### src/rtl/nx_node_router_pkg.sv
// Shared constants and types for the node router.
// Holds the message format, port directions, arbitration names and XY routing.
package nx_node_router_pkg;

    localparam int ADDR_ROW_WIDTH = 4;
    localparam int ADDR_COL_WIDTH = 4;
    localparam int PAYLOAD_WIDTH  = 24;

    typedef struct packed {
        logic [ADDR_ROW_WIDTH-1:0] tgt_row;
        logic [ADDR_COL_WIDTH-1:0] tgt_col;
        logic [PAYLOAD_WIDTH-1:0]  payload;
    } node_message_t;

    typedef enum logic [2:0] {
        NORTH = 3'd0,
        EAST  = 3'd1,
        SOUTH = 3'd2,
        WEST  = 3'd3,
        LOCAL = 3'd4
    } direction_t;

    localparam string ARB_ROUND_ROBIN = "round_robin";
    localparam string ARB_FIXED       = "fixed";

    // Dimension-ordered: resolve the column first, then the row.
    function automatic direction_t route_xy(
        input logic [ADDR_ROW_WIDTH-1:0] tgt_row,
        input logic [ADDR_COL_WIDTH-1:0] tgt_col,
        input logic [ADDR_ROW_WIDTH-1:0] node_row,
        input logic [ADDR_COL_WIDTH-1:0] node_col
    );
        if (tgt_row == node_row && tgt_col == node_col) return LOCAL;
        if (tgt_col > node_col) return EAST;
        if (tgt_col < node_col) return WEST;
        if (tgt_row > node_row) return SOUTH;
        return NORTH;
    endfunction

endpackage

### src/rtl/nx_router_fifo.sv
// Single-clock output FIFO with a register-file head.
// Ports: clk_i, rst_i, push_i/data_i, pop_i, full_o, empty_o, head_o.
module nx_router_fifo #(
    parameter int WIDTH = 32,
    parameter int DEPTH = 2
) (
    input  logic             clk_i,
    input  logic             rst_i,
    input  logic             push_i,
    input  logic [WIDTH-1:0] data_i,
    input  logic             pop_i,
    output logic             full_o,
    output logic             empty_o,
    output logic [WIDTH-1:0] head_o
);

    localparam int AW = $clog2(DEPTH);

    logic [WIDTH-1:0] mem_q [DEPTH];
    logic [AW:0]      wr_ptr_q, wr_ptr_d;
    logic [AW:0]      rd_ptr_q, rd_ptr_d;
    logic             do_push, do_pop;

    // The extra top bit tells full apart from empty when indices match.
    assign empty_o = (wr_ptr_q == rd_ptr_q);
    assign full_o  = (wr_ptr_q[AW] != rd_ptr_q[AW]) &&
                     (wr_ptr_q[AW-1:0] == rd_ptr_q[AW-1:0]);

    // A full FIFO refuses a write even if it is popped in the same cycle.
    assign do_push = push_i && !full_o;
    assign do_pop  = pop_i && !empty_o;

    assign wr_ptr_d = do_push ? wr_ptr_q + 1'b1 : wr_ptr_q;
    assign rd_ptr_d = do_pop  ? rd_ptr_q + 1'b1 : rd_ptr_q;

    assign head_o = mem_q[rd_ptr_q[AW-1:0]];

    always_ff @(posedge clk_i or posedge rst_i) begin
        if (rst_i) begin
            wr_ptr_q <= '0;
            rd_ptr_q <= '0;
            for (int i = 0; i < DEPTH; i++) mem_q[i] <= '0;
        end else begin
            wr_ptr_q <= wr_ptr_d;
            rd_ptr_q <= rd_ptr_d;
            if (do_push) mem_q[wr_ptr_q[AW-1:0]] <= data_i;
        end
    end

endmodule

### src/rtl/nx_node_router.sv
// Node crossbar: XY route, per-output arbitration and FIFO, drop counting.
// Ports: clk/rst, node address, inbound/outbound streams, presence, idle, drops.
module nx_node_router
    import nx_node_router_pkg::*;
#(
    parameter int    NUM_PORTS      = 5,
    parameter int    FIFO_DEPTH     = 2,
    parameter string ARB_SCHEME     = "round_robin",
    parameter int    DROP_CNT_WIDTH = 16
) (
    input  logic                          clk_i,
    input  logic                          rst_i,
    input  logic [ADDR_ROW_WIDTH-1:0]     node_row_i,
    input  logic [ADDR_COL_WIDTH-1:0]     node_col_i,
    output logic                          idle_o,
    output logic [DROP_CNT_WIDTH-1:0]     drop_count_o,
    input  node_message_t [NUM_PORTS-1:0] ib_data_i,
    input  logic [NUM_PORTS-1:0]          ib_valid_i,
    output logic [NUM_PORTS-1:0]          ib_ready_o,
    output node_message_t [NUM_PORTS-1:0] ob_data_o,
    output logic [NUM_PORTS-1:0]          ob_valid_o,
    input  logic [NUM_PORTS-1:0]          ob_ready_i,
    input  logic [NUM_PORTS-1:0]          ob_present_i
);

    localparam int PW  = $clog2(NUM_PORTS);
    localparam int LOC = NUM_PORTS - 1;
    localparam bit FIXED_MODE = (ARB_SCHEME == ARB_FIXED);

    if (NUM_PORTS != 5) begin : g_bad_ports
        $error("nx_node_router: NUM_PORTS must be 5");
    end
    if (FIFO_DEPTH < 2 || (FIFO_DEPTH & (FIFO_DEPTH - 1)) != 0) begin : g_bad_depth
        $error("nx_node_router: FIFO_DEPTH must be a power of two >= 2");
    end
    if (ARB_SCHEME != ARB_ROUND_ROBIN && ARB_SCHEME != ARB_FIXED) begin : g_bad_arb
        $error("nx_node_router: unknown ARB_SCHEME");
    end

    direction_t           dir [NUM_PORTS];
    logic [NUM_PORTS-1:0] drop;
    logic [NUM_PORTS-1:0] present;
    logic [NUM_PORTS-1:0] gnt [NUM_PORTS];
    logic [NUM_PORTS-1:0] granted;
    logic [NUM_PORTS-1:0] full, empty;

    // The local deliver port always exists.
    assign present = ob_present_i | (NUM_PORTS'(1) << LOC);

    for (genvar s = 0; s < NUM_PORTS; s++) begin : g_src
        assign dir[s] = route_xy(ib_data_i[s].tgt_row, ib_data_i[s].tgt_col,
                                 node_row_i, node_col_i);
        // Absent neighbour, or a mesh source routed back where it came from.
        assign drop[s] = ib_valid_i[s] &&
                         (!present[dir[s]] || (s != LOC && int'(dir[s]) == s));
    end

    for (genvar o = 0; o < NUM_PORTS; o++) begin : g_out
        logic [NUM_PORTS-1:0] req_l, gnt_l;
        logic [PW-1:0]        idx_l, cand, ptr_q, ptr_d;
        logic [PW:0]          sum;

        // Scan from the pointer downwards so the nearest requester wins.
        always_comb begin
            req_l = '0;
            gnt_l = '0;
            idx_l = '0;
            sum   = '0;
            cand  = '0;
            for (int s = 0; s < NUM_PORTS; s++)
                req_l[s] = ib_valid_i[s] && !drop[s] && (int'(dir[s]) == o);
            if (!full[o]) begin
                for (int k = NUM_PORTS - 1; k >= 0; k--) begin
                    sum = {1'b0, ptr_q} + (PW+1)'(k);
                    if (sum >= (PW+1)'(NUM_PORTS)) sum = sum - (PW+1)'(NUM_PORTS);
                    cand = sum[PW-1:0];
                    if (req_l[cand]) begin
                        gnt_l = '0;
                        gnt_l[cand] = 1'b1;
                        idx_l = cand;
                    end
                end
            end
        end

        assign ptr_d = !(|gnt_l) ? ptr_q :
                       (idx_l == PW'(NUM_PORTS - 1)) ? '0 : idx_l + 1'b1;

        if (FIXED_MODE) begin : g_fixed
            assign ptr_q = '0;
        end else begin : g_rr
            always_ff @(posedge clk_i or posedge rst_i) begin
                if (rst_i) ptr_q <= '0;
                else       ptr_q <= ptr_d;
            end
        end

        assign gnt[o] = gnt_l;

        nx_router_fifo #(
            .WIDTH ($bits(node_message_t)),
            .DEPTH (FIFO_DEPTH)
        ) u_fifo (
            .clk_i   (clk_i),
            .rst_i   (rst_i),
            .push_i  (|gnt_l),
            .data_i  (ib_data_i[idx_l]),
            .pop_i   (ob_ready_i[o]),
            .full_o  (full[o]),
            .empty_o (empty[o]),
            .head_o  (ob_data_o[o])
        );

        assign ob_valid_o[o] = !empty[o];
    end

    always_comb begin
        granted = '0;
        for (int o = 0; o < NUM_PORTS; o++) granted = granted | gnt[o];
    end

    assign ib_ready_o = granted | drop;

    logic [DROP_CNT_WIDTH-1:0] drop_cnt_q, drop_cnt_d;
    logic [DROP_CNT_WIDTH:0]   cnt_sum;
    logic                      idle_q, idle_d;

    always_comb begin
        cnt_sum = {1'b0, drop_cnt_q};
        for (int s = 0; s < NUM_PORTS; s++)
            cnt_sum = cnt_sum + {{DROP_CNT_WIDTH{1'b0}}, drop[s]};
        drop_cnt_d = cnt_sum[DROP_CNT_WIDTH] ? '1 : cnt_sum[DROP_CNT_WIDTH-1:0];
    end

    assign idle_d = (&empty) && !(|ib_valid_i);

    always_ff @(posedge clk_i or posedge rst_i) begin
        if (rst_i) begin
            drop_cnt_q <= '0;
            idle_q     <= 1'b0;
        end else begin
            drop_cnt_q <= drop_cnt_d;
            idle_q     <= idle_d;
        end
    end

    assign drop_count_o = drop_cnt_q;
    assign idle_o       = idle_q;

endmodule

### config.mk
export PLATFORM = ihp-sg13g2
export DESIGN_NAME = nx_node_router
export DESIGN_NICKNAME = d
export VERILOG_FILES = /design/src/rtl/nx_node_router_pkg.sv /design/src/rtl/nx_router_fifo.sv /design/src/rtl/nx_node_router.sv
export SDC_FILE = /design/constraint.sdc
export NUM_CORES = 1
export LEC_CHECK = 0
export BUFFER_PORTS_ARGS = -buffer_cell sg13g2_buf_2
export CAP_MARGIN = 20
export CORE_UTILIZATION = 45
export CTS_CLUSTER_SIZE = 6
export DETAILED_ROUTE_END_ITERATION = 6
export MAX_ROUTING_LAYER = Metal4
export PLACE_DENSITY = 0.63
export REMOVE_ABC_BUFFERS = 1
export SYNTH_ARGS = -nofsm -noshare
export SYNTH_HDL_FRONTEND = slang
export SYNTH_SLANG_ARGS = --single-unit
### constraint.sdc
create_clock -name clk_i -period 20.6 [get_ports clk_i]
set_input_delay 3.09 -clock clk_i [delete_from_list [all_inputs] [get_ports clk_i]]
set_output_delay 3.09 -clock clk_i [all_outputs]
set_load 0.05 [all_outputs]
* Yosys cells after proc, flatten, opt, wreduce, memory -nomap -nowiden *
Cells that the tools add are included.

word-level totals
  ROM bits = 0
  memories = 0
  register bits after elaboration = 372
  output and inout port bits = 187
  bits of input ports = 185
  bits in latches = 0
  logic and storage cells = 751
  bits in writable memories = 0

operators by class
  div/mod/pow operators = 0
  bitwise gates (word level) = 15
  equality and inequality tests = 50
  magnitude comparators = 115
  reduce and logical (&&, ||, !) cells = 123
  multipliers = 0
  add/sub/neg operators = 65
  mux-type cells = 356
  shifts and indexed selects = 0

operators with widths
  operator                                                            count
  two-way mux 32 bit                                                  25
  binary-select mux 32 bit (select 3 bit)                             5
  two-way mux 3 bit                                                   125
  bitwise mux 64 bit                                                  5
  demux 32 bit (select 1 bit)                                         5
  two-way mux 5 bit                                                   30
  less-than comparator 3 x 4 -> 1 bit (second input constant)         35
  two-way mux 1 bit                                                   105
  binary-select mux 1 bit (select 3 bit)                              30
  logical AND 1 bit                                                   86
  greater-or-equal comparator 4 x 3 -> 1 bit (second input constant)  20
  demux 1 bit (select 3 bit)                                          25
  greater-or-equal comparator 3 x 1 -> 1 bit (second input constant)  25
  subtractor 3 bit (second input constant)                            25
  adder 17 x 1 -> 17 bit                                              4
  == test 3 bit (second input constant)                               20
  adder 3 x 2 -> 4 bit (second input constant)                        10
  == test 4 bit                                                       10
  greater-than comparator 4 bit                                       10
  OR reduction 5 bit                                                  6
  bitwise OR 5 bit                                                    5
  logical NOT 1 bit                                                   21
  adder 2 x 1 -> 2 bit (second input constant)                        10
  adder 3 x 1 -> 4 bit (second input constant)                        5
  other kinds (16)                                                    77

* Logic depth before layout (Yosys ltp) *
Gate-level depths: netlist (run 1).

  depth after elaboration = 34
  gate-level depth with buffers = 21
  gate-level depth less buffers = 12

* Modules after synthesis *
Synthesis (run 1) repeated with hierarchy kept, for this count alone.

unflattened totals
  cells, all modules = 3266
  area, all modules = 52342.8 um^2

modules (own cells, without submodules)
  module                                 area each (um^2)  cells each  seq. area each (um^2)  instances
  nx_node_router                         24281.2           2266        1518.7                 1
  nx_router_fifo at g_out[0].u_fifo ...  5613.8            200         3331.2                 4
  nx_router_fifo at g_out[4].u_fifo      5606.5            200         3331.2                 1

* Worst setup path before layout (run 1) *
Ideal clock, no wire load.

  path type = input to output
  start point = input node_row_i[1]
  end point = output ib_ready_o[1]
  data arrival time = 5234 ps
  data required time = 17510 ps
  setup slack = 12276 ps
  stages = 18
  path buffers = 7
  cell sequence = buf_4 -> buf_4 -> xor2_1 -> nor4_2 -> buf_4 -> nand2b_2 -> nor2_1 -> a22oi_1 -> and3_2 -> buf_1 -> nand3_1 -> a221oi_1 -> buf_2 -> buf_4 -> buf_2 -> nor2_1 -> nor3_1 -> nand3_1

on the way
  word-level cells in the longest chain between the ends = 30
  elaborated cells on any way between the ends = 234
  classes of those cells = order compare (5); eq/ne (25); mux (140); bitwise (5); reduce/logical (59)

RTL lines
  what                                     RTL line                  source
  from (decl)                              nx_node_router.sv:13      input logic [ADDR_ROW_WIDTH-1:0] node_row_i,
  greater-than comparator 4 bit            nx_node_router_pkg.sv:36  if (tgt_row > node_row) return SOUTH;
  two-way mux 1 bit (2 in a row)           nx_node_router_pkg.sv:36
  two-way mux 1 bit                        nx_node_router_pkg.sv:35  if (tgt_col < node_col) return WEST;
  two-way mux 1 bit                        nx_node_router_pkg.sv:34  if (tgt_col > node_col) return EAST;
  two-way mux 3 bit                        nx_node_router_pkg.sv:37  return NORTH;
  two-way mux 3 bit                        nx_node_router_pkg.sv:36
  two-way mux 3 bit                        nx_node_router_pkg.sv:35
  two-way mux 3 bit                        nx_node_router_pkg.sv:34
  [... 5 more ...]                         n/a
  logical NOT 1 bit                        nx_node_router.sv:71      req_l[s] = ib_valid_i[s] && !drop[s] && (int'(dir[s]) == o);
  logical AND 1 bit (2 in a row)           nx_node_router.sv:71
  binary-select mux 1 bit (select 3 bit)   nx_node_router.sv:77      if (req_l[cand]) begin
  two-way mux 1 bit (not written as such)  nx_node_router.sv:77
  two-way mux 5 bit (5 in a row)           nx_node_router.sv:77
  two-way mux 5 bit                        nx_node_router.sv:72      if (!full[o]) begin
  bitwise OR 5 bit (4 in a row)            nx_node_router.sv:119     for (int o = 0; o < NUM_PORTS; o++) granted = granted | gnt[o];
  bitwise OR 5 bit *                       nx_node_router.sv:122     assign ib_ready_o = granted | drop;
  to (decl)                                nx_node_router.sv:19      output logic [NUM_PORTS-1:0] ib_ready_o,

Mark *: on every way between the ends. The rest lies on a longest branch, timed or not. The select of a mux whose other input is x is not followed.

* Worst setup path after layout (run 1) *
  start point = input node_row_i[2]
  end point = output ib_ready_o[1]

Same word-level chain as after synthesis.

==> run summary, run 1 <==
status = finished with violations
f_max = 103 MHz
DR top layer = Metal4
post-placement cell count = 3480
clk_skew = 47.8 ps
fin cells = 3562
initial core utilization = 0.456
DRT iter0 DRCs = 1900
Hold EP = g_out[0].u_fifo.mem_q[59]$_DFFE_PP0P_
Worst Reg2Reg Path Length in Cells = 16
fin crit share = 0.471
sequential area share after synthesis = 0.357
number of synthesized register bits = 371
synth unique cells = 40
Slew Viols, Final = 0
Via Count = 24981
first-pass GRT wire length = 201000 um
vias per cell = 7.01
die area = 0.138 mm2
Metal4 WL = 6790 um
gr ovfl total = 0
Chip Width = 371 um
commonest cells after routing, fill and taps aside = 629 x mux2_1, 371 x dfrbpq_1, 370 x buf_2
CP Capture Type = output port
worst path arrival time = 6600 ps
YS warnings = 1
Post-synth top flop = dfrbpq_1
syn avg cell area = 15.9 um2
Clock Latency Late Sink = 360 ps
DR WL/cell = 39.3 um
First-pass DRT Iterations = 5
Die H = 371 um
commonest non-fill, non-tap cell in the layout = mux2_1
WL Metal3 = 66300 um
Hold Path Origin = g_out[0].u_fifo.mem_q[59]$_DFFE_PP0P_
Clock Tree Root = buf_16
P_leak = 3850 nW
crit path max fanout = 7
Cell Chain, Critical Path = buf_2 > buf_1 > buf_1 > xor2_1 > nor2_1 > a221oi_1 > nor2_1 > o21ai_1 > and3_2 > nand3_1 > a221oi_1 > nor2_1 > nor3_1 > nand3_1 > buf_2
Worst IR Drop VDD = 1.88 mV
CTS tree = built
startpoint types = input pin
routed length on Metal2 = 66900 um
Post-Syn Area = 0.0509 mm2
Synth-to-Final Area Change = 9.52%
GP Congestion = 0.699
RSZ-0062 raised after global routing = no
Mapped Cells = 3198
initial antenna violation count = 0
Routed Antenna Nets = 0
Top Ports = 372
reg2reg setup slack = 16750 ps
Crit path top cell by count = nor2_1
PortBufs = 370
hold violation total from the final report = 0
hold path cells = 2
setup TNS = 0 ps
TritonCTS buffer count = 79
worst reg2reg startpoint = g_out[4].ptr_q[1]$_DFFE_PP0P_
Pwr Density = 81.3 mW/mm2
Clock Tree Buf Depth = 3
Worst slew margin = 0.596
crit path kind = input pin to output port
CP peak stage delay = 820 ps
Critical Path RT = 17510 ps
GRT Total Usage = 0.177
final wirelength = 140000 um
worst slew pin tran = 1010 ps
# Max-Cap Violations = 0
Worst path slowest cell = a221oi_1
vias in the first global route = 25092
core area = 0.112 mm2
largest net degree at the start of global routing = 17
CTS HTree Levels = 4
endpoints failing setup = 0
post-CTS resize count = 0
failing checks = fanout limit
r2r endpoint = g_out[4].u_fifo.mem_q[0]$_DFFE_PP0P_
worst min path class = flip-flop to flip-flop
max-fanout violation count = 1
hold-fix buffers at CTS = 0
# Taps = 0
clock net sink count = 371
clock-pin slew on the worst setup and hold paths = 20 ps
Final min period = 9690 ps
antenna diode count = 0
layout cell share with drive strength beyond 1 = 0.136
dpl hpwl = 114000 um
setup bufs post-CTS = 0
fin nets = 3746
DRC Markers = 0
crit path from = node_row_i[2]
standard-cell rows = 88
-- cells by family after synthesis --
family	after synthesis	share of synthesized area
DFF	371	0.357
xor gates and xnor gates	84	0.0240
buffers and inverters	529	0.102
muxes	630	0.225
AOI/OAI and AO/OA	637	0.127
and+or+nand+nor	947	0.165
-- stage by stage --
step	hold slack, ps	total power [mW]	setup slack (ps)	area [um2]	utilization
2_1_floorplan	262	3.05	10780	46300	-
3_3_place_gp	272	3.69	10980	52000	0.466
3_5_place_dp	276	3.70	11050	52000	0.466
4_1_cts	282	4.53	11030	55700	0.499
5_1_grt	291	4.73	10660	55700	0.499
6_report	279	4.53	10910	55700	0.499
-- area by class of cell --
cell class	count	area [um2]
clock buffer	81	3670
clock inverter	1	5.44
fill	6388	55900
inverter	114	622
multi-input combinational	2298	27500
sequential	371	18200
timing repair buffer	697	5730
-- metal layers --
| layer | global-route usage | vias up |
|---|---|---|
| Metal3 | 0.220 | 1017 |
| Metal2 | 0.300 | 11849 |
| Metal4 | 0.00204 | 0 |
| Metal5 | - | - |
| Metal1 | - | 12115 |
-- Yosys cell counts (21+ instances only) --
| master | n | share of area |
|---|---|---|
| mux2_1 | 629 | 0.22 |
| buf_8 | 46 | 0.021 |
| nand3_1 | 124 | 0.022 |
| a22oi_1 | 66 | 0.014 |
| xor2_1 | 21 | 0.0060 |
| and2_1 | 71 | 0.013 |
| or2_1 | 48 | 0.0086 |
| o21ai_1 | 251 | 0.045 |
| nand2_1 | 244 | 0.035 |
| a21o_1 | 80 | 0.020 |
| buf_4 | 64 | 0.018 |
| nor2_1 | 164 | 0.023 |
| dfrbpq_1 | 371 | 0.36 |
| nand2b_1 | 41 | 0.0073 |
| a221oi_1 | 44 | 0.013 |
| nor3_1 | 45 | 0.0080 |
| a21oi_1 | 190 | 0.034 |
| buf_2 | 102 | 0.018 |
| xnor2_1 | 63 | 0.018 |
| nor4_1 | 21 | 0.0045 |
| nor2b_1 | 60 | 0.011 |
| nand4_1 | 46 | 0.0098 |
| buf_1 | 199 | 0.028 |
| inv_1 | 113 | 0.012 |
-- power breakdown --
part           internal [mW]  total, mW  switching, mW
clock                  0.570      0.828          0.254
combinational          0.802       2.11           1.30
sequential              1.47       1.60          0.123
-- worst max path at each step --
stage | end | slack (ps) | cells after the start
finish | ib_ready_o[1] | 10910 | 15
global route | ib_ready_o[1] | 10660 | 15
CTS | ib_ready_o[1] | 11030 | 15
detailed placement | ib_ready_o[1] | 11050 | 15
global placement | ib_ready_o[1] | 10980 | 15
floorplan | ib_ready_o[4] | 10780 | 9
-- critical path, delay by kind of cell --
kind	cells	cell delay, ps
xor+xnor	1	200
buf+inv	4	650
simple gates	7	1280
compound gates	3	1380
-- sequential cells by signal, indices dropped and copies added (netlist names) --
name,cells
g_out.ptr_q,14
g_out.u_fifo.wr_ptr_q,10
g_out.u_fifo.mem_q,320
idle_o,1
g_out.u_fifo.rd_ptr_q,10
drop_count_o,16
Power figures use the tool's default switching activity.
==> run 2, diff against run 1 <==
--- a/config.mk
+++ b/config.mk
@@ -11,7 +11,7 @@
 export CTS_CLUSTER_SIZE = 6
 export DETAILED_ROUTE_END_ITERATION = 6
 export MAX_ROUTING_LAYER = Metal4
-export PLACE_DENSITY = 0.63
+export PLACE_DENSITY = 0.65
 export REMOVE_ABC_BUFFERS = 1
 export SYNTH_ARGS = -nofsm -noshare
 export SYNTH_HDL_FRONTEND = slang
==> constraint.sdc (replaced) <==
create_clock -name clk_i -period 8.7 [get_ports clk_i]
set_input_delay 1.305 -clock clk_i [delete_from_list [all_inputs] [get_ports clk_i]]
set_output_delay 1.305 -clock clk_i [all_outputs]
set_load 0.05 [all_outputs]
==> run summary, run 2 (same netlist as run 1, synthesis figures left out) <==
status = finished with violations
failing checks = fanout limit
clock-pin slew on the worst setup and hold paths = 20 ps (about the same)
Final min period = 5900 ps
layout cell share with drive strength beyond 1 = 0.137 (+0.000192)
# Taps = 0 (unchanged)
Cell Chain, Critical Path = buf_2 > xor2_1 > nor4_1 > a21o_1 > a221oi_1 > a221oi_1 > nand3b_1 > nor2_1 > or3_1 > a21o_1 > buf_1 > nor2_1 > nor3_1 > nand3_1 > buf_2
Sequential Area = 0.0182 mm2 (unchanged)
footprint of the multi-input gates = 0.0275 mm2 (unchanged)
crit path max fanout = 8 (+1)
worst path arrival time = 4590 ps (-2010 ps)
CTS HTree Levels = 4 (unchanged)
DR WL/cell = 39.3 um (about the same)
Worst path slowest cell = nor4_1
TritonCTS buffer count = 79 (unchanged)
WP buf/inv = 3 (-1)
fin crit share = 0.678
routed length on Metal2 = 66200 um (-1.0%)
max-fanout violation count = 1 (unchanged)
final wirelength = 140000 um (-0.20%)
Slew Viols, Final = 0 (unchanged)
fillcell total = 6452 (+1.0%)
WL Metal3 = 66100 um (-0.42%)
Die H = 371 um (unchanged)
Worst Reg2Reg Path Length in Cells = 18 (+2)
fin nets = 3741 (-0.13%)
Hold EP = g_out[0].u_fifo.mem_q[24]$_DFFE_PP0P_
max FFs per register = 320 (unchanged)
standard-cell rows = 88 (unchanged)
endpoints failing setup = 0 (unchanged)
Clock Tree Buf Depth = 3 (unchanged)
commonest non-fill, non-tap cell in the layout = mux2_1
Clock Tree Root = buf_16
Hold WS = 280 ps (+0.579 ps)
setup TNS = 0 ps (unchanged)
First-pass DRT Iterations = 5 (unchanged)
worst min path class = flip-flop to flip-flop
vias per cell = 7.02 (about the same)
Top Ports = 372 (unchanged)
initial antenna violation count = 0 (unchanged)
PortBufs = 370 (unchanged)
# Max-Cap Violations = 0 (unchanged)
first-pass GRT wire length = 199000 um (-0.76%)
hold path cells = 2 (unchanged)
vias in the first global route = 24477 (-2.5%)
clock net sink count = 371 (unchanged)
f_max = 170 MHz
hold violation total from the final report = 0 (unchanged)
Hold Path Origin = g_out[0].u_fifo.mem_q[24]$_DFFE_PP0P_
Synth-to-Final Area Change = 9.45% (about the same)
placed cell areas = 0.0520 mm2 (about the same)
worst slew pin tran = 925 ps (-87.7 ps)
gr ovfl total = 0 (unchanged)
Metal4 WL = 7460 um (+9.9%)
crit path kind = input pin to output port
P_leak = 3850 nW (-0.20%)
die area = 0.138 mm2 (unchanged)
largest net degree at the start of global routing = 17 (unchanged)
Worst slew margin = 0.631 (+0.0350)
post-layout util = 0.499 (about the same)
startpoint types = input pin
worst reg2reg startpoint = g_out[4].ptr_q[1]$_DFFE_PP0P_
fin area = 0.0557 mm2 (about the same)
commonest cells after routing, fill and taps aside = 629 x mux2_1, 371 x dfrbpq_1, 370 x buf_2
Routed Antenna Nets = 0 (unchanged)
Worst IR Drop VDD = 12.7 mV (+580%)
dpl hpwl = 114000 um (-0.24%)
setup bufs post-CTS = 0 (unchanged)
Top delay family on crit path = simple AND/OR/NAND/NOR gates
Top reg by flops = g_out.u_fifo.mem_q
DR top layer = Metal4
antenna diode count = 0 (unchanged)
CP Capture Type = output port
Pwr Density = 193 mW/mm2 (+140%)
Via Count = 24970 (-0.044%)
GP Congestion = 0.740 (+5.9%)
CP peak stage delay = 680 ps (-140 ps)
hold-fix buffers at CTS = 0 (unchanged)
Critical Path RT = 7390 ps (-10120 ps)
CTS tree = built
initial core utilization = 0.456 (unchanged)
Clock Latency Late Sink = 330 ps (-30 ps)
GRT Total Usage = 0.176 (-0.000994)
DRT iter0 DRCs = 1906 (+0.32%)
clk_skew = 16.4 ps (-31.4 ps)
post-CTS resize count = 0 (unchanged)
r2r endpoint = g_out[4].u_fifo.mem_q[17]$_DFFE_PP0P_
Chip Width = 371 um (unchanged)
DRC Markers = 0 (unchanged)
reg2reg setup slack = 4990 ps (-11760 ps)
core area = 0.112 mm2 (unchanged)
RSZ-0062 raised after global routing = no
## run 2: per-stage QoR
stage / std cells / setup slack, ps / power [mW]
floorplan: 2783 / 943 / 7.22
global placement: 3475 / 2980 / 8.73
detailed placement: 3475 / 2940 / 8.78
CTS: 3557 / 2940 / 10.7
global route: 3557 / 2640 / 11.2
finish: 3557 / 2800 / 10.7
## run 2: worst max-delay path by stage
| stage | cells past startpoint | start | slack, ps | to |
|---|---|---|---|---|
| finish | 15 | ib_data_i[91] | 2800 | ib_ready_o[1] |
| detailed placement | 15 | ib_data_i[91] | 2940 | ib_ready_o[1] |
| global route | 15 | node_row_i[2] | 2640 | ib_ready_o[3] |
| floorplan | 1 | rst_i | 940 | drop_count_o[0]$_DFF_PP0_ |
| CTS | 15 | ib_data_i[91] | 2940 | ib_ready_o[1] |
| global placement | 15 | ib_data_i[91] | 2980 | ib_ready_o[1] |
## run 2: worst register-to-register path: cells and delay by family (launching register included)
family / cells / stage delay (ps)
buffers and inverters: 8 / 1650
and+or+nand+nor: 5 / 790
AOI/OAI and AO/OA: 4 / 790
DFF: 1 / 180
muxes: 1 / 180
## run 2: power breakdown
group	total, mW	switching (mW)	internal (mW)
clock	1.94	0.587	1.35
sequential	3.78	0.294	3.49
combinational	5.01	3.11	1.89
total	10.7	4.00	6.73
## run 2: per-layer routing
layer,vias up,GRT usage
Metal5,-,-
Metal2,11827,0.298
Metal3,1062,0.217
Metal4,0,0.00405
Metal1,12081,-
## run 2: area by class of cell
| type | count | area share |
|---|---|---|
| sequential | 371 | 0.326 |
| inverter | 114 | 0.0112 |
| clock inverter | 1 | 0.0000978 |
| multi-input combinational | 2298 | 0.494 |
| timing repair buffer | 692 | 0.102 |
| clock buffer | 81 | 0.0660 |
==> run 3, diff against run 2 <==
--- a/config.mk
+++ b/config.mk
@@ -5,6 +5,7 @@
 export SDC_FILE = /design/constraint.sdc
 export NUM_CORES = 1
 export LEC_CHECK = 0
+export ABC_AREA = 1
 export BUFFER_PORTS_ARGS = -buffer_cell sg13g2_buf_2
 export CAP_MARGIN = 20
 export CORE_UTILIZATION = 45
==> constraint.sdc (replaced) <==
create_clock -name clk_i -period 5.25 [get_ports clk_i]
set_input_delay 0.7875 -clock clk_i [delete_from_list [all_inputs] [get_ports clk_i]]
set_output_delay 0.7875 -clock clk_i [all_outputs]
set_load 0.05 [all_outputs]
==> run summary, run 3 <==
status = finished with violations
failing checks = fanout limit
fin cells = 4418 (+24%)
vias in the first global route = 27566 (+13%)
Clock Latency Late Sink = 350 ps (+20 ps)
CP peak stage delay = 390 ps (-290 ps)
crit path kind = input pin to output port
clock-pin slew on the worst setup and hold paths = 20 ps (about the same)
Worst slew margin = 0.773 (+0.142)
endpoints failing setup = 0 (unchanged)
synth cell count leaders = 1323 x nand2_1, 453 x nand3_1, 371 x dfrbpq_1, 257 x a21oi_1, 235 x inv_1
PortBufs = 370 (unchanged)
dpl hpwl = 122000 um (+6.7%)
cell taking the most area after synthesis = dfrbpq_1
Routed Antenna Nets = 0 (unchanged)
Die H = 370 um (-0.29%)
r2r endpoint = g_out[4].u_fifo.mem_q[0]$_DFFE_PP0P_
post-CTS resize count = 0 (unchanged)
# Max-Cap Violations = 0 (unchanged)
initial antenna violation count = 0 (unchanged)
initial core utilization = 0.454 (-0.00163)
first-pass GRT wire length = 211000 um (+5.9%)
# Taps = 0 (unchanged)
main combinational cell family by area after synthesis = simple AND/OR/NAND/NOR gates
Final min period = 4650 ps
DRT iter0 DRCs = 1841 (-3.4%)
CTS tree = built
Post-Syn Area = 0.0505 mm2 (-0.64%)
final wirelength = 147000 um (+5.1%)
syn avg cell area = 12.9 um2 (-19%)
TritonCTS buffer count = 79 (unchanged)
Sequential Area = 0.0182 mm2 (unchanged)
DR WL/cell = 33.3 um (-15%)
max-fanout violation count = 1 (unchanged)
Clock Tree Buf Depth = 3 (unchanged)
Hold EP = g_out[3].u_fifo.wr_ptr_q[1]$_DFFE_PP0P_
setup bufs post-CTS = 0 (unchanged)
top-area cell type share of the netlist area = 0.360 (+0.00230)
CP Capture Type = output port
startpoint types = input pin
max FFs per register = 320 (unchanged)
GP Congestion = 0.704 (-4.9%)
Via Count = 27860 (+12%)
Top reg by flops = g_out.u_fifo.mem_q
mux share of post-synthesis cell area = 0.0797 (-0.145)
fin area = 0.0564 mm2 (+1.3%)
Simple-Gate Fraction of Synth Area = 0.348 (+0.184)
Compound-Gate Fraction of Synth Area = 0.0929 (-0.0341)
commonest cells after routing, fill and taps aside = 1323 x nand2_1, 453 x nand3_1, 386 x buf_2
worst path arrival time = 3860 ps (-730 ps)
Slew Viols, Final = 0 (unchanged)
standard-cell rows = 88 (unchanged)
most numerous cell in the Yosys netlist = nand2_1
Worst path slowest cell = nand4_1
worst min path class = flip-flop to flip-flop
Post-synth top flop = dfrbpq_1
core area = 0.111 mm2 (-0.29%)
WL Metal3 = 70900 um (+7.4%)
fillcell total = 6720 (+4.2%)
Clock Tree Root = buf_16
Top Ports = 372 (unchanged)
First-pass DRT Iterations = 4 (-1)
largest cells by area after synthesis = dfrbpq_1 36%, nand2_1 19%, nand3_1 8.1%
gr ovfl total = 0 (unchanged)
Worst Reg2Reg Path Length in Cells = 29 (+11)
RSZ-0062 raised after global routing = no
routed length on Metal2 = 67100 um (+1.3%)
Mapped Cells = 3915 (+22%)
placed cell areas = 0.0527 mm2 (+1.4%)
clock net sink count = 371 (unchanged)
XOR/XNOR Fraction of Synth Area = 0.0129 (-0.0110)
Synth-to-Final Area Change = 11.6%
hold violation total from the final report = 0 (unchanged)
setup TNS = 0 ps (unchanged)
setup ws final = 599 ps (-2200 ps)
clk_skew = 29.6 ps (+13.3 ps)
Metal4 WL = 8920 um (+20%)
fin nets = 4601 (+23%)
crit path max fanout = 8 (unchanged)
hold-fix buffers at CTS = 0 (unchanged)
sequential area share after synthesis = 0.360 (+0.00230)
worst slew pin tran = 570 ps (-356 ps)
f_max = 215 MHz
synth unique cells = 39 (-2.5%)
largest net degree at the start of global routing = 17 (unchanged)
fin crit share = 0.886
die area = 0.137 mm2 (-0.58%)
post-placement cell count = 4335 (+25%)
worst reg2reg startpoint = g_out[4].ptr_q[0]$_DFFE_PP0P_
CTS HTree Levels = 4 (unchanged)
hold path cells = 1 (-1)
Critical Path RT = 4460 ps (-2930 ps)
Chip Width = 370 um (-0.29%)
Hold Path Origin = g_out[3].u_fifo.wr_ptr_q[1]$_DFFE_PP0P_
pre-CTS WS = 659 ps (-2280 ps)
number of synthesized register bits = 371 (unchanged)
GRT Total Usage = 0.187 (+0.0110)
YS warnings = 1 (unchanged)
layout cell share with drive strength beyond 1 = 0.141 (+0.00464)
footprint of the multi-input gates = 0.0270 mm2 (-1.9%)
commonest non-fill, non-tap cell in the layout = nand2_1
reg2reg setup slack = 1700 ps (-3290 ps)
DRC Markers = 0 (unchanged)
vias per cell = 6.31 (-10%)
-- run 3: layout make-up --
cell class                 instances  area share
timing repair buffer             713       0.104
sequential                       371       0.322
clock inverter                     1   0.0000965
clock buffer                      81      0.0651
antenna                            1   0.0000965
inverter                         274      0.0296
multi-input combinational       2977       0.478
-- run 3: worst max-delay path by stage --
stage	slack [ps]	startpoint	cells after the start	to
6_report	600	node_col_i[3]	27	ib_ready_o[4]
5_1_grt	330	node_col_i[2]	24	ib_ready_o[4]
4_1_cts	660	node_col_i[3]	27	ib_ready_o[4]
3_5_place_dp	660	node_col_i[3]	30	g_out[2].u_fifo.mem_q[54]$_DFFE_PP0P_
3_3_place_gp	700	node_col_i[2]	29	g_out[4].u_fifo.mem_q[31]$_DFFE_PP0P_
2_1_floorplan	-1990	rst_i	1	drop_count_o[0]$_DFF_PP0_
-- run 3: through the flow --
step / util / hold WS [ps]
global route: 0.507 / 299
floorplan: - / 266
CTS: 0.507 / 285
global placement: 0.474 / 278
finish: 0.507 / 281
detailed placement: 0.474 / 280
-- run 3: metal layers --
metal | global-route usage | vias to the layer above | share of wire
Metal4 | 0.00467 | 0 | 0.061
Metal2 | 0.306 | 12793 | 0.46
Metal5 | - | - | 0
Metal1 | - | 13951 | -
Metal3 | 0.238 | 1116 | 0.48
-- run 3: cells by family after synthesis --
logic type                Yosys count
buffers and inverters             567
AOI/OAI and AO/OA                 502
muxes                             222
and+or+nand+nor                  2208
DFF                               371
xor gates and xnor gates           45
-- run 3: critical path, delay by kind of cell --
family / cells / cell delay [ps]
simple gates: 19 / 2070
compound gates: 3 / 230
buf+inv: 5 / 780
Power of run 3 is not shown: default switching activity piles up to over one toggle a cycle in this logic, so the estimate is an artifact.
